$ cat src/rtl/alu_arbiter.sv
// Round-robin arbiter sharing one ALU between two valid/ready requesters, with a held result.
// Optional response timeout is enabled by defining ALU_ARB_RSP_TIMEOUT_EN.
module alu_arbiter #(
  parameter int unsigned DATA_WIDTH = 32,
  parameter int unsigned CTRL_WIDTH = 3
`ifdef ALU_ARB_RSP_TIMEOUT_EN
  ,
  parameter int unsigned TIMEOUT_CYCLES = 16
`endif
) (
  input  logic                  clk,
  input  logic                  rst,
  input  logic                  req0_valid,
  output logic                  req0_ready,
  input  logic [CTRL_WIDTH-1:0] req0_ctrl,
  input  logic [DATA_WIDTH-1:0] req0_a,
  input  logic [DATA_WIDTH-1:0] req0_b,
  output logic                  rsp0_valid,
  input  logic                  rsp0_ready,
  output logic [DATA_WIDTH-1:0] rsp0_data,
  input  logic                  req1_valid,
  output logic                  req1_ready,
  input  logic [CTRL_WIDTH-1:0] req1_ctrl,
  input  logic [DATA_WIDTH-1:0] req1_a,
  input  logic [DATA_WIDTH-1:0] req1_b,
  output logic                  rsp1_valid,
  input  logic                  rsp1_ready,
  output logic [DATA_WIDTH-1:0] rsp1_data,
  output logic [CTRL_WIDTH-1:0] alu_ctrl,
  output logic [DATA_WIDTH-1:0] alu_a,
  output logic [DATA_WIDTH-1:0] alu_b,
  input  logic [DATA_WIDTH-1:0] alu_result,
  output logic                  busy
`ifdef ALU_ARB_RSP_TIMEOUT_EN
  ,
  output logic                  rsp_timeout
`endif
);

  localparam logic [CTRL_WIDTH-1:0] CtrlAdd = CTRL_WIDTH'(3'b010);

  typedef enum logic [1:0] {StIdle, StExec, StResp} state_e;

  state_e                state_q, state_d;
  logic                  ptr_q;
  logic                  owner_q;
  logic [CTRL_WIDTH-1:0] alu_ctrl_q;
  logic [DATA_WIDTH-1:0] alu_a_q, alu_b_q;
  logic                  rsp0_valid_q, rsp1_valid_q;
  logic [DATA_WIDTH-1:0] rsp0_data_q, rsp1_data_q;

  logic gnt0, gnt1;
  logic hs0, hs1, hs_any;
  logic owner_ack;
  logic timeout_fire;
  logic rsp_done;

  // ptr_q == 0 favours port 0 when both request.
  assign gnt0      = req0_valid & (~req1_valid | ~ptr_q);
  assign gnt1      = req1_valid & (~req0_valid | ptr_q);
  assign hs0       = req0_valid & req0_ready;
  assign hs1       = req1_valid & req1_ready;
  assign hs_any    = hs0 | hs1;
  assign owner_ack = owner_q ? rsp1_ready : rsp0_ready;

`ifdef ALU_ARB_RSP_TIMEOUT_EN
  localparam int unsigned     CntW    = $clog2(TIMEOUT_CYCLES + 1);
  localparam logic [CntW-1:0] CntLast = CntW'(TIMEOUT_CYCLES - 1);

  logic [CntW-1:0] cnt_q;
  logic            timeout_q;

  // A ready on the final RESP cycle takes priority over the timeout.
  assign timeout_fire = (state_q == StResp) & ~owner_ack & (cnt_q == CntLast);
  assign rsp_timeout  = timeout_q;

  always_ff @(posedge clk) begin
    if (rst) begin
      cnt_q     <= '0;
      timeout_q <= 1'b0;
    end else begin
      timeout_q <= timeout_fire;
      if (state_q == StResp) begin
        cnt_q <= cnt_q + CntW'(1);
      end else begin
        cnt_q <= '0;
      end
    end
  end
`else
  assign timeout_fire = 1'b0;
`endif

  assign rsp_done = (state_q == StResp) & (owner_ack | timeout_fire);

  // State register.
  always_ff @(posedge clk) begin
    if (rst) begin
      state_q <= StIdle;
    end else begin
      state_q <= state_d;
    end
  end

  // Next-state logic.
  always_comb begin
    state_d = state_q;
    unique case (state_q)
      StIdle:  if (hs_any) state_d = StExec;
      StExec:  state_d = StResp;
      StResp:  if (rsp_done) state_d = StIdle;
      default: state_d = StIdle;
    endcase
  end

  // Outputs: grants are only offered in IDLE and never while reset is asserted.
  always_comb begin
    req0_ready = 1'b0;
    req1_ready = 1'b0;
    busy       = (state_q != StIdle);
    if ((state_q == StIdle) && !rst) begin
      req0_ready = gnt0;
      req1_ready = gnt1;
    end
  end

  // Operand capture, ownership, pointer and result registers.
  always_ff @(posedge clk) begin
    if (rst) begin
      ptr_q        <= 1'b0;
      owner_q      <= 1'b0;
      alu_ctrl_q   <= CtrlAdd;
      alu_a_q      <= '0;
      alu_b_q      <= '0;
      rsp0_valid_q <= 1'b0;
      rsp1_valid_q <= 1'b0;
      rsp0_data_q  <= '0;
      rsp1_data_q  <= '0;
    end else begin
      if (hs_any) begin
        alu_ctrl_q <= hs1 ? req1_ctrl : req0_ctrl;
        alu_a_q    <= hs1 ? req1_a : req0_a;
        alu_b_q    <= hs1 ? req1_b : req0_b;
        owner_q    <= hs1;
        ptr_q      <= hs0;
      end
      if (state_q == StExec) begin
        if (owner_q) begin
          rsp1_data_q  <= alu_result;
          rsp1_valid_q <= 1'b1;
        end else begin
          rsp0_data_q  <= alu_result;
          rsp0_valid_q <= 1'b1;
        end
      end
      if (rsp_done) begin
        rsp0_valid_q <= 1'b0;
        rsp1_valid_q <= 1'b0;
      end
    end
  end

  assign alu_ctrl   = alu_ctrl_q;
  assign alu_a      = alu_a_q;
  assign alu_b      = alu_b_q;
  assign rsp0_valid = rsp0_valid_q;
  assign rsp1_valid = rsp1_valid_q;
  assign rsp0_data  = rsp0_data_q;
  assign rsp1_data  = rsp1_data_q;

endmodule

$ cat config.mk
export PLATFORM = asap7
export DESIGN_NAME = alu_arbiter
export DESIGN_NICKNAME = d
export VERILOG_FILES = /design/src/rtl/alu_arbiter.sv
export SDC_FILE = /design/constraint.sdc
export NUM_CORES = 1
export LEC_CHECK = 0
export BUFFER_PORTS_ARGS = -buffer_cell BUFx4_ASAP7_75t_R
export CAP_MARGIN = 5
export CORE_UTILIZATION = 45
export CORNER = TC
export CTS_CLUSTER_SIZE = 14
export DETAILED_ROUTE_END_ITERATION = 10
export GPL_TIMING_DRIVEN = 1
export PLACE_DENSITY_LB_ADDON = 0.05
export SYNTH_ARGS = -nofsm -noshare
export SYNTH_HDL_FRONTEND = slang
export SYNTH_SLANG_ARGS = --single-unit
$ cat constraint.sdc
# times in ps, capacitances in fF
create_clock -name clk -period 245 [get_ports clk]
set_input_delay 12.25 -clock clk [delete_from_list [all_inputs] [get_ports clk]]
set_output_delay 12.25 -clock clk [all_outputs]
set_load 0.5 [all_outputs]
==> qor.yml, run 1 <==
run_status:
  outcome: "complete, but fails checks"
  failed_checks: "negative setup slack"
detailed_routing:
  vias: 9539
  vias_per_cell: 6.18
  wl_per_cell_um: 1.96
  wirelength_um: 3030
  drt_iter0_drc: 206
  route.m4.wl_um: 392
  final_antenna_net_count: 0
  routed-wl-m3_um: 1480
  dr.pass1.iters: 4
  wirelength_m2_um: 959
  remaining_drc_errors: 0
die:
  fp.dieArea_um2: 264
  fp-row-count: 52
  initial_core_util_pct: 45.9
  die_x_um: 16.3
  core-area_um2: 199
  pin_count: 308
  die_y_um: 16.3
sta:
  period_share_pct: 114
  slew_violations: 0
  clock-skew-final_ps: 5.24
  holdWs_ps: 4.80
  fin_crit_ps: 280
  timing.slew.headroom_pct: 75.8
  setup_tns_ps: -1667
  rsz0062_at_grt: "true"
  setup_violations: 70
  fin_ws_ps: -35.4
  max_freq_mhz: 3570
  hold_violations: 0
  worst_pin_slew_ps: 77.5
global_route:
  grt_pass1_wl_um: 3990
  first_global_vias: 8466
  grt_start_max_net_pins: 57
  grt_usage_pct: 11.7
  overflow: 0
place:
  placed_cell_area_um2: 124
  portBuffers: 307
  pre_cts_ws_ps: -9.19
  hpwl_um: 1660
  placedCellCount: 1129
  gp_congestion: 0.568
layout:
  final_cell_mix: "BUFx2, BUFx4, INVx1, DFFHQNx1, OA211x2"
  stdcell_count: 1544
  area_delta_synth_final_pct: 77.1
  final_layout_size_suffix_gt1_share_pct: 66.5
  stdcell_area_um2: 162
  nets: 1599
  layout_commonest_cell: "BUFx2"
  diodes: 0
worst_setup_path:
  reg2regPathDepth: 7
  cp.required_ps: 321
  crit_type: "flop to flop"
  cp.arrival_ps: 356
  rrSetupSlack_ps: -35
  r2r_start: "state_q[1]"
  crit_chain: "NAND2x2 > OR4x2 > BUFx3 > BUFx12f > BUFx16f > AND2x2 > OA211x2"
  crit_path_start_kind: "flop"
  slowest_delay_ps: 63
  cp_max_fo: 35
  cp-end-kind: "flop"
  rr_endpoint: "alu_a[31]"
  slowest_stage: "DFFHQNx1"
clock_tree:
  cts_max_path_buffers: 2
  cts_tree: "done"
  clk_pin_slew_ps: 15
  cts_buffers: 17
  cts.sink_count: 137
  clock_latency_ps: 83
  htreeDepth: 4
  clockRootBuffer: "BUFx4"
synthesis:
  ys_ff_latch: 137
  syn_area_um2: 91.5
  syn-num-nets: 926
  yosys_warnings: 1
  postSynthAreaPerCell_um2: 0.121
  yosysSeqAreaShare_pct: 43.7
  syn-instance-count: 754
  synthDistinctLibCells: 19
run:
  drv_cap: 0
power:
  p_per_area_mw_per_mm2: 13200
  p_leak_nw: 170
  peakVddDrop_uv: 6110
min_path:
  hp-start: "alu_result[30]"
  hold_end: "rsp0_data[30]"
  hp-class: "input pin to flop"
  worstHoldPathCells: 4
worst max-delay path: cells and delay by family, from the launching register on:
family / cells / cell delay (ps)
AO/OA/AOI/OAI: 1 / 30
flip-flops: 1 / 63
buffers and inverters: 3 / 68
AND/OR/NAND/NOR: 3 / 98
synth_stat cells:
| library cell | instances | share of area [%] |
|---|---|---|
| BUFx6f | 2 | 0.32 |
| OAI21x1 | 1 | 0.13 |
| BUFx12f | 1 | 0.29 |
| OA22x2 | 1 | 0.16 |
| BUFx2 | 48 | 3.8 |
| AND2x2 | 70 | 6.7 |
| NAND2x1 | 132 | 13 |
| OR3x1 | 4 | 0.38 |
| DFFHQNx1 | 137 | 44 |
| NAND2x2 | 1 | 0.16 |
| OR2x2 | 1 | 0.096 |
| OR4x2 | 1 | 0.13 |
| INVx2 | 1 | 0.064 |
| INVx1 | 139 | 6.6 |
| BUFx3 | 8 | 0.76 |
| OA211x2 | 131 | 17 |
| AO21x1 | 70 | 6.7 |
| NOR2x1 | 3 | 0.29 |
| AOI21x1 | 3 | 0.38 |
per-stage QoR:
| stage | power [mW] | utilization (%) |
|---|---|---|
| final | 2.14 | 81.3 |
| after global routing | 2.19 | 81.3 |
| after CTS | 2.07 | 74.6 |
| after detailed placement | 1.28 | 62.2 |
| after global placement | 1.28 | 62.2 |
| after floorplan | 1.08 | - |
how the worst max path moves through the flow:
stage,cells past startpoint,slack (ps),end,start
floorplan,7,-15,alu_b[16],state_q[1]
global placement,5,-9,alu_a[29],state_q[1]
global route,7,-38,alu_a[31],state_q[1]
finish,7,-35,alu_a[31],state_q[1]
detailed placement,5,-9,alu_a[14],state_q[1]
CTS,5,-27,req1_ready,state_q[0]
cell type report:
| class | instances | area, µm² |
|---|---|---|
| clock buffers | 23 | 4.93 |
| clock inverters | 9 | 1.06 |
| fillers | 834 | 37.4 |
| inverters | 140 | 6.18 |
| multi-input cells | 418 | 40.8 |
| flip-flops and latches | 137 | 39.9 |
| well taps | 104 | 3.03 |
| repair buffers | 713 | 66.1 |
metal layers:
metal	GRT usage, %	vias to the layer above	share of wire, %
M2	23.3	4821	32
M5	4.63	4	6.3
M3	23.1	740	49
M1	-	3764	-
M7	0	-	0.066
M6	0	2	0.033
M4	6.47	208	13
what timing repair did:
item,CTS,global route
pin swaps,3,5
gates cloned,10,9
setup buffers,5,6
gates resized for setup,47,32
hold buffers,208,145
hold endpoints to repair,136,107
endpoints found under the setup margin,90,119
registers in the layout, summed over array words and instances, names as in the netlist:
register / cells
rsp1_data: 32
owner_q: 1
alu_b: 32
rsp0_data: 32
rsp0_valid: 1
alu_a: 32
state_q: 2
alu_ctrl: 3
ptr_q: 1
rsp1_valid: 1
cell families (layout without fill, tap and decap cells):
group / count (synthesis) / in the layout / share of synthesized area (%)
flops: 137 / 137 / 43.7
buf+inv: 199 / 885 / 11.9
simple gates: 212 / 212 / 20.4
compound gates: 206 / 206 / 24.1
power by group:
group | leakage, nW | internal (mW) | switching, mW | total (mW)
clock network | 8.49 | 0.441 | 0.289 | 0.730
logic | 131 | 0.402 | 0.211 | 0.613
registers | 30.7 | 0.756 | 0.0437 | 0.799
(Power assumes the default switching activity.)
==> run 2: changes to the inputs <==
--- a/config.mk
+++ b/config.mk
@@ -13,6 +13,7 @@
 export DETAILED_ROUTE_END_ITERATION = 10
 export GPL_TIMING_DRIVEN = 1
 export PLACE_DENSITY_LB_ADDON = 0.05
+export SETUP_SLACK_MARGIN = 15.0
 export SYNTH_ARGS = -nofsm -noshare
 export SYNTH_HDL_FRONTEND = slang
 export SYNTH_SLANG_ARGS = --single-unit
==> run 2 against run 1 <==
The run still ends with negative setup slack unresolved. Global-route usage is 0.46 points higher. Non-clock buffer count is 2 lower. Cell count is 0.19% lower. Worst hold slack worse by 2.4 ps. Clock skew is 0.93 ps lower. Highest routed layer unchanged. Die area stayed put. Setup slack better by 12 ps. Sequential share of layout area is 0.74 points lower. Utilization is 2.5 points higher. Critical path depth is 2 higher. Sequential power hardly changed. Sequential cell count stayed put.
==> qor.yml, run 2 (same netlist as run 1, synthesis figures left out) <==
run_status:
  outcome: "complete, but fails checks"
  failed_checks: "negative setup slack"
layout:
  stdcell_count: 1541  # -0.19%
  diodes: 0  # unchanged
  final_layout_size_suffix_gt1_share_pct: 67.4  # +0.90 points
  layout_commonest_cell: "BUFx2"
  nets: 1597  # -0.13%
  final_cell_mix: "BUFx2, BUFx4, INVx1, DFFHQNx1, OA211x2"
  area_delta_synth_final_pct: 82.6
sta:
  clock-skew-final_ps: 4.31  # -0.930 ps
  max_freq_mhz: 3720  # +4.4%
  setup_tns_ps: -1060  # +607 ps
  period_share_pct: 110  # -4.8 points
  slew_violations: 0  # unchanged
  timing.slew.headroom_pct: 80.8  # +5.1 points
  fin_ws_ps: -23.6  # +11.8 ps
  rsz0062_at_grt: "true"
  fin_crit_ps: 269  # -11.8 ps
  holdWs_ps: 2.41  # -2.38 ps
  setup_violations: 93  # +33%
  worst_pin_slew_ps: 61.3  # -16.2 ps
  hold_violations: 0  # unchanged
detailed_routing:
  final_antenna_net_count: 0  # unchanged
  vias_per_cell: 6.24  # +0.97%
  wl_per_cell_um: 2.01  # +2.7%
  dr.pass1.iters: 4  # unchanged
  vias: 9613  # +0.78%
  wirelength_um: 3100  # +2.5%
  remaining_drc_errors: 0  # unchanged
  drt_iter0_drc: 182  # -12%
clock_tree:
  cts_tree: "done"
  cts_buffers: 17  # unchanged
  clock_latency_ps: 83  # about the same
  cts.sink_count: 137  # unchanged
  clockRootBuffer: "BUFx4"
  htreeDepth: 4  # unchanged
  cts_max_path_buffers: 2  # unchanged
  clk_pin_slew_ps: 16  # about the same
global_route:
  grt_start_max_net_pins: 50  # -12%
  grt_usage_pct: 12.2  # +0.46 points
  first_global_vias: 8677  # +2.5%
  overflow: 0  # unchanged
  grt_pass1_wl_um: 4140  # +3.6%
worst_setup_path:
  reg2regPathDepth: 9  # +2
  cp.required_ps: 314  # -7 ps
  cpMostUsedCell: "BUFx6f"
  path_buf_inv: 5  # +2
  slowest_stage: "DFFHQNx1"
  cp_num_cells: 9  # +2
  cp_max_fo: 5  # -86%
  crit_path_start_kind: "flop"
  crit_type: "flop to flop"
  cp_top_family: "buffers and inverters"
  cp.arrival_ps: 338  # -19 ps
  slowest_delay_ps: 62  # about the same
  crit_chain: "NAND2x2 > OR4x2 > INVx3 > BUFx6f > BUFx3 > BUFx6f > BUFx6f > AO21x1 > OA211x2"
  cp-end-kind: "flop"
die:
  die_x_um: 16.3  # unchanged
  fp-row-count: 52  # unchanged
  pin_count: 308  # unchanged
  fp.dieArea_um2: 264  # unchanged
  core-area_um2: 199  # unchanged
  initial_core_util_pct: 45.9  # unchanged
  die_y_um: 16.3  # unchanged
place:
  hpwl_um: 1680  # +1.1%
  placedCellCount: 1137  # +0.71%
  gp_congestion: 0.554  # -2.5%
  portBuffers: 307  # unchanged
min_path:
  worstHoldPathCells: 5  # +1
  hp-class: "input pin to flop"
power:
  p_leak_nw: 183  # +7.2%
  p_per_area_mw_per_mm2: 13500  # +2.5%
  peakVddDrop_uv: 6760  # +11%
run:
  drv_cap: 0  # unchanged
## run 2: cell count changes in the layout (fill, tap and decap cells not counted), sizes merged
cell	before	now
INV	148	147
BUF	736	734
## run 2: report_power, final
part | internal [mW] | total, mW | switching, mW
clock network | 0.499 | 0.796 | 0.296
registers | 0.755 | 0.801 | 0.0459
logic | 0.442 | 0.666 | 0.224
## run 2: tightest hold or removal path, stage by stage
cell	delay, ps
BUFx2	14
BUFx4	21
AO21x1	20
AO21x1	23
AOI21x1	10
## run 2: final timing paths
check,start,end,slack [ps]
max,state_q[1],alu_a[1],-24
min,rsp1_ready,rsp0_valid,2
max reg2reg,state_q[1],alu_a[1],-24
min reg2reg,rsp0_valid,rsp0_valid,53
## run 2: area by class of cell
| class | count | area [µm²] |
|---|---|---|
| clock buffer | 23 | 5.53 |
| clock inverter | 8 | 0.962 |
| fill | 791 | 32.3 |
| inverter | 140 | 6.18 |
| multi-input combinational | 418 | 41.7 |
| sequential | 137 | 39.9 |
| tap | 104 | 3.03 |
| timing repair buffer | 711 | 69.8 |
## run 2: timing repair
item / CTS / global route
setup buffers: 11 / 9
cloned: 16 / 18
gates resized for setup: 76 / 76
setup endpoints to repair: 129 / 133
hold buffers: 221 / 98
pin swaps: 39 / 48
hold endpoints to repair: 136 / 88
## run 2: layer usage
metal	wire, µm	up-vias	global-route usage, %
M5	191	2	4.71
M7	3	-	0
M4	391	195	6.90
M6	1	2	0
M3	1540	751	24.2
M2	974	4904	23.9
M1	-	3759	-
## run 2: metrics by stage
| stage | instance area, µm² | power (mW) | worst slack, ps | util (%) |
|---|---|---|---|---|
| after floorplan | 92.2 | 1.08 | -14.7 | - |
| after global placement | 125 | 1.28 | -0.144 | 62.6 |
| after detailed placement | 125 | 1.29 | -5.33 | 62.6 |
| after CTS | 153 | 2.17 | -25.8 | 76.9 |
| after global routing | 167 | 2.31 | -31.0 | 83.8 |
| final | 167 | 2.26 | -23.6 | 83.8 |
==> run 3: changes to the inputs <==
--- a/config.mk
+++ b/config.mk
@@ -12,7 +12,7 @@
 export CTS_CLUSTER_SIZE = 14
 export DETAILED_ROUTE_END_ITERATION = 10
 export GPL_TIMING_DRIVEN = 1
-export PLACE_DENSITY_LB_ADDON = 0.05
+export PLACE_DENSITY = 0.79
 export SETUP_SLACK_MARGIN = 15.0
 export SYNTH_ARGS = -nofsm -noshare
 export SYNTH_HDL_FRONTEND = slang
==> constraint.sdc (replaced) <==
# times in ps, capacitances in fF
create_clock -name clk -period 245 [get_ports clk]
set_input_delay 24.5 -clock clk [delete_from_list [all_inputs] [get_ports clk]]
set_output_delay 24.5 -clock clk [all_outputs]
set_load 0.5 [all_outputs]
==> run 3 against run 2 <==
The flow still finishes with violations (negative setup slack). Clock power shrank 11%. Sequential power is 0.6% higher. Sequential share of layout area grew 1.4 points. Utilization is 4.5 points lower. Critical path depth did not move. Combinational power fell by 3.9%. Clock-buffer cell count is the same.
==> qor.yml, run 3 (same netlist as run 1, synthesis figures left out) <==
sta:
  clock-skew-final_ps: 4.79  # +0.481 ps
  fin_ws_ps: -36.0  # -12.5 ps
  setup_violations: 100  # +7.5%
  max_freq_mhz: 3560  # -4.4%
  slew_violations: 0  # unchanged
  rsz0062_at_grt: "true"
  worst_pin_slew_ps: 155  # +94.2 ps
  holdWs_ps: 8.28  # +5.87 ps
  setup_tns_ps: -2252  # -1192 ps
  period_share_pct: 115  # +5.1 points
  fin_crit_ps: 281  # +12.5 ps
  timing.slew.headroom_pct: 51.4  # -29 points
  hold_violations: 0  # unchanged
die:
  fp-row-count: 52  # unchanged
  die_x_um: 16.3  # unchanged
  initial_core_util_pct: 45.9  # unchanged
  fp.dieArea_um2: 264  # unchanged
  pin_count: 308  # unchanged
  core-area_um2: 199  # unchanged
  die_y_um: 16.3  # unchanged
min_path:
  hold_end: "alu_a[4]"
  hp-start: "req1_a[4]"
  worstHoldPathCells: 3  # -2
  hp-class: "input pin to flop"
place:
  gp_congestion: 0.581  # +4.9%
  portBuffers: 307  # unchanged
  hpwl_um: 1770  # +5.2%
detailed_routing:
  remaining_drc_errors: 0  # unchanged
  dr.pass1.iters: 4  # unchanged
  final_antenna_net_count: 0  # unchanged
  wl_per_cell_um: 2.13  # +5.6%
  wirelength_um: 3020  # -2.6%
  vias_per_cell: 6.43  # +3.1%
  vias: 9140  # -4.9%
  drt_iter0_drc: 166  # -8.8%
clock_tree:
  clk_pin_slew_ps: 16  # about the same
  cts_tree: "done"
  clock_latency_ps: 82  # about the same
  cts.sink_count: 137  # unchanged
  htreeDepth: 4  # unchanged
  clockRootBuffer: "BUFx4"
  cts_max_path_buffers: 2  # unchanged
  cts_buffers: 17  # unchanged
power:
  clock_power_share_pct: 32.9  # -2.3 points
  intPower_mw: 1.59  # -6.3%
  power_mw: 2.16  # -4.8%
  power_frac_comb_pct: 29.7  # +0.3 points
  p_switching_mw: 0.566  # about the same
  sw_frac_of_total_pct: 26.3  # +1.2 points
  p_seq_share_pct: 37.4  # +2.0 points
  p_per_area_mw_per_mm2: 13600  # +0.69%
  p_leak_nw: 172  # -5.9%
  peakVddDrop_uv: 6850  # +1.2%
layout:
  layout_commonest_cell: "BUFx4"
  final_cell_mix: "BUFx4, BUFx2, INVx1, DFFHQNx1, OA211x2"
  diodes: 0  # unchanged
  num-fill-cells: 738  # -6.7%
  area_delta_synth_final_pct: 72.8
  multi_input_area_um2: 43.1  # +3.3%
  register_area_um2: 39.9  # unchanged
  post-route-util_pct: 79.3  # -4.5 points
  final_layout_size_suffix_gt1_share_pct: 66.2  # -1.2 points
  nets: 1476  # -7.6%
worst_setup_path:
  rr_endpoint: "alu_b[5]"
  cp.required_ps: 319  # +5 ps
  r2r_start: "state_q[0]"
  cpMostUsedCell: "BUFx6f"
  slowest_delay_ps: 62  # about the same
  cp_top_family: "buffers and inverters"
  crit_path_start_kind: "flop"
  slowest_stage: "DFFHQNx1"
  rrSetupSlack_ps: -36  # -12 ps
  cp_max_fo: 8  # +3
  crit_chain: "NAND2x2 > BUFx6f > BUFx6f > OR3x2 > BUFx6f > BUFx12f > BUFx12f > AO21x1 > OA211x2"
  path_buf_inv: 5  # unchanged
  crit_type: "flop to flop"
  reg2regPathDepth: 9  # unchanged
  cp.arrival_ps: 355  # +18 ps
  cp-end-kind: "flop"
global_route:
  grt_pass1_wl_um: 4470  # +8.0%
  grt_start_max_net_pins: 67  # +34%
  grt_usage_pct: 13.2  # +1.0 points
  first_global_vias: 8789  # +1.3%
  overflow: 0  # unchanged
run_status:
  outcome: "complete, but fails checks"
  failed_checks: "negative setup slack"
run:
  drv_cap: 0  # unchanged
[run 3: cell types whose count changed in the layout (fill, tap and decap cells not counted), sizes merged]
cell | previous run | this run
INV | 147 | 148
OR3 | 4 | 5
BUF | 734 | 612
[run 3: metal layers]
| metal | global-route usage, % | routed length (µm) | share of wire [%] |
|---|---|---|---|
| M6 | 0 | 0 | 0 |
| M5 | 4.34 | 136 | 4.5 |
| M2 | 27.4 | 978 | 32 |
| M7 | 0 | 0 | 0 |
| M3 | 25.7 | 1410 | 47 |
| M4 | 7.47 | 495 | 16 |
[run 3: worst max-delay path by stage]
stage                    start    endpoint  slack (ps)  cells after the start
finish              state_q[0]    alu_b[5]         -36                      9
global route        state_q[1]  req1_ready         -45                      5
CTS                 state_q[0]  req1_ready         -37                      5
detailed placement       ptr_q   alu_a[30]          -5                      6
global placement         ptr_q    alu_b[2]          -3                      6
floorplan           state_q[1]   alu_b[16]         -15                      7
[run 3: power groups by stage]
stage / clock network [mW] / logic (mW) / registers (mW)
after floorplan: 0 / 0.269 / 0.815
after global placement: 0 / 0.465 / 0.819
after detailed placement: 0 / 0.467 / 0.819
after CTS: 0.708 / 0.601 / 0.802
after global routing: 0.732 / 0.664 / 0.808
final: 0.709 / 0.640 / 0.806
[run 3: per-stage QoR]
step / area (µm²) / instances / worst slack [ps]
floorplan: 92.2 / 754 / -14.7
global placement: 125 / 1139 / -3.49
detailed placement: 125 / 1139 / -5.44
CTS: 154 / 1407 / -37.1
global route: 158 / 1421 / -44.8
finish: 158 / 1421 / -36.0
[run 3: layout make-up]
type / instances / area share (%)
sequential: 137 / 25.3
clock buffer: 23 / 2.94
inverter: 140 / 3.92
clock inverter: 9 / 0.692
tap: 104 / 1.92
timing repair buffer: 589 / 38.0
multi-input combinational: 419 / 27.2
[run 3: what timing repair did]
| action | CTS | global route |
|---|---|---|
| setup endpoints to repair | 129 | 135 |
| gates cloned | 21 | 8 |
| gates resized for setup | 109 | 49 |
| endpoints found under the hold margin | 136 | 1 |
| pin swaps | 81 | 61 |
| hold buffers | 201 | 1 |
| setup buffers | 14 | 5 |
[run 3: worst register-to-register path, stage by stage, from the launching register on]
cell and delay (ps):
DFFHQNx1 62, NAND2x2 15, BUFx6f 20, BUFx6f 16
OR3x2 38, BUFx6f 22, BUFx12f 23, BUFx12f 23
AO21x1 23, OA211x2 31
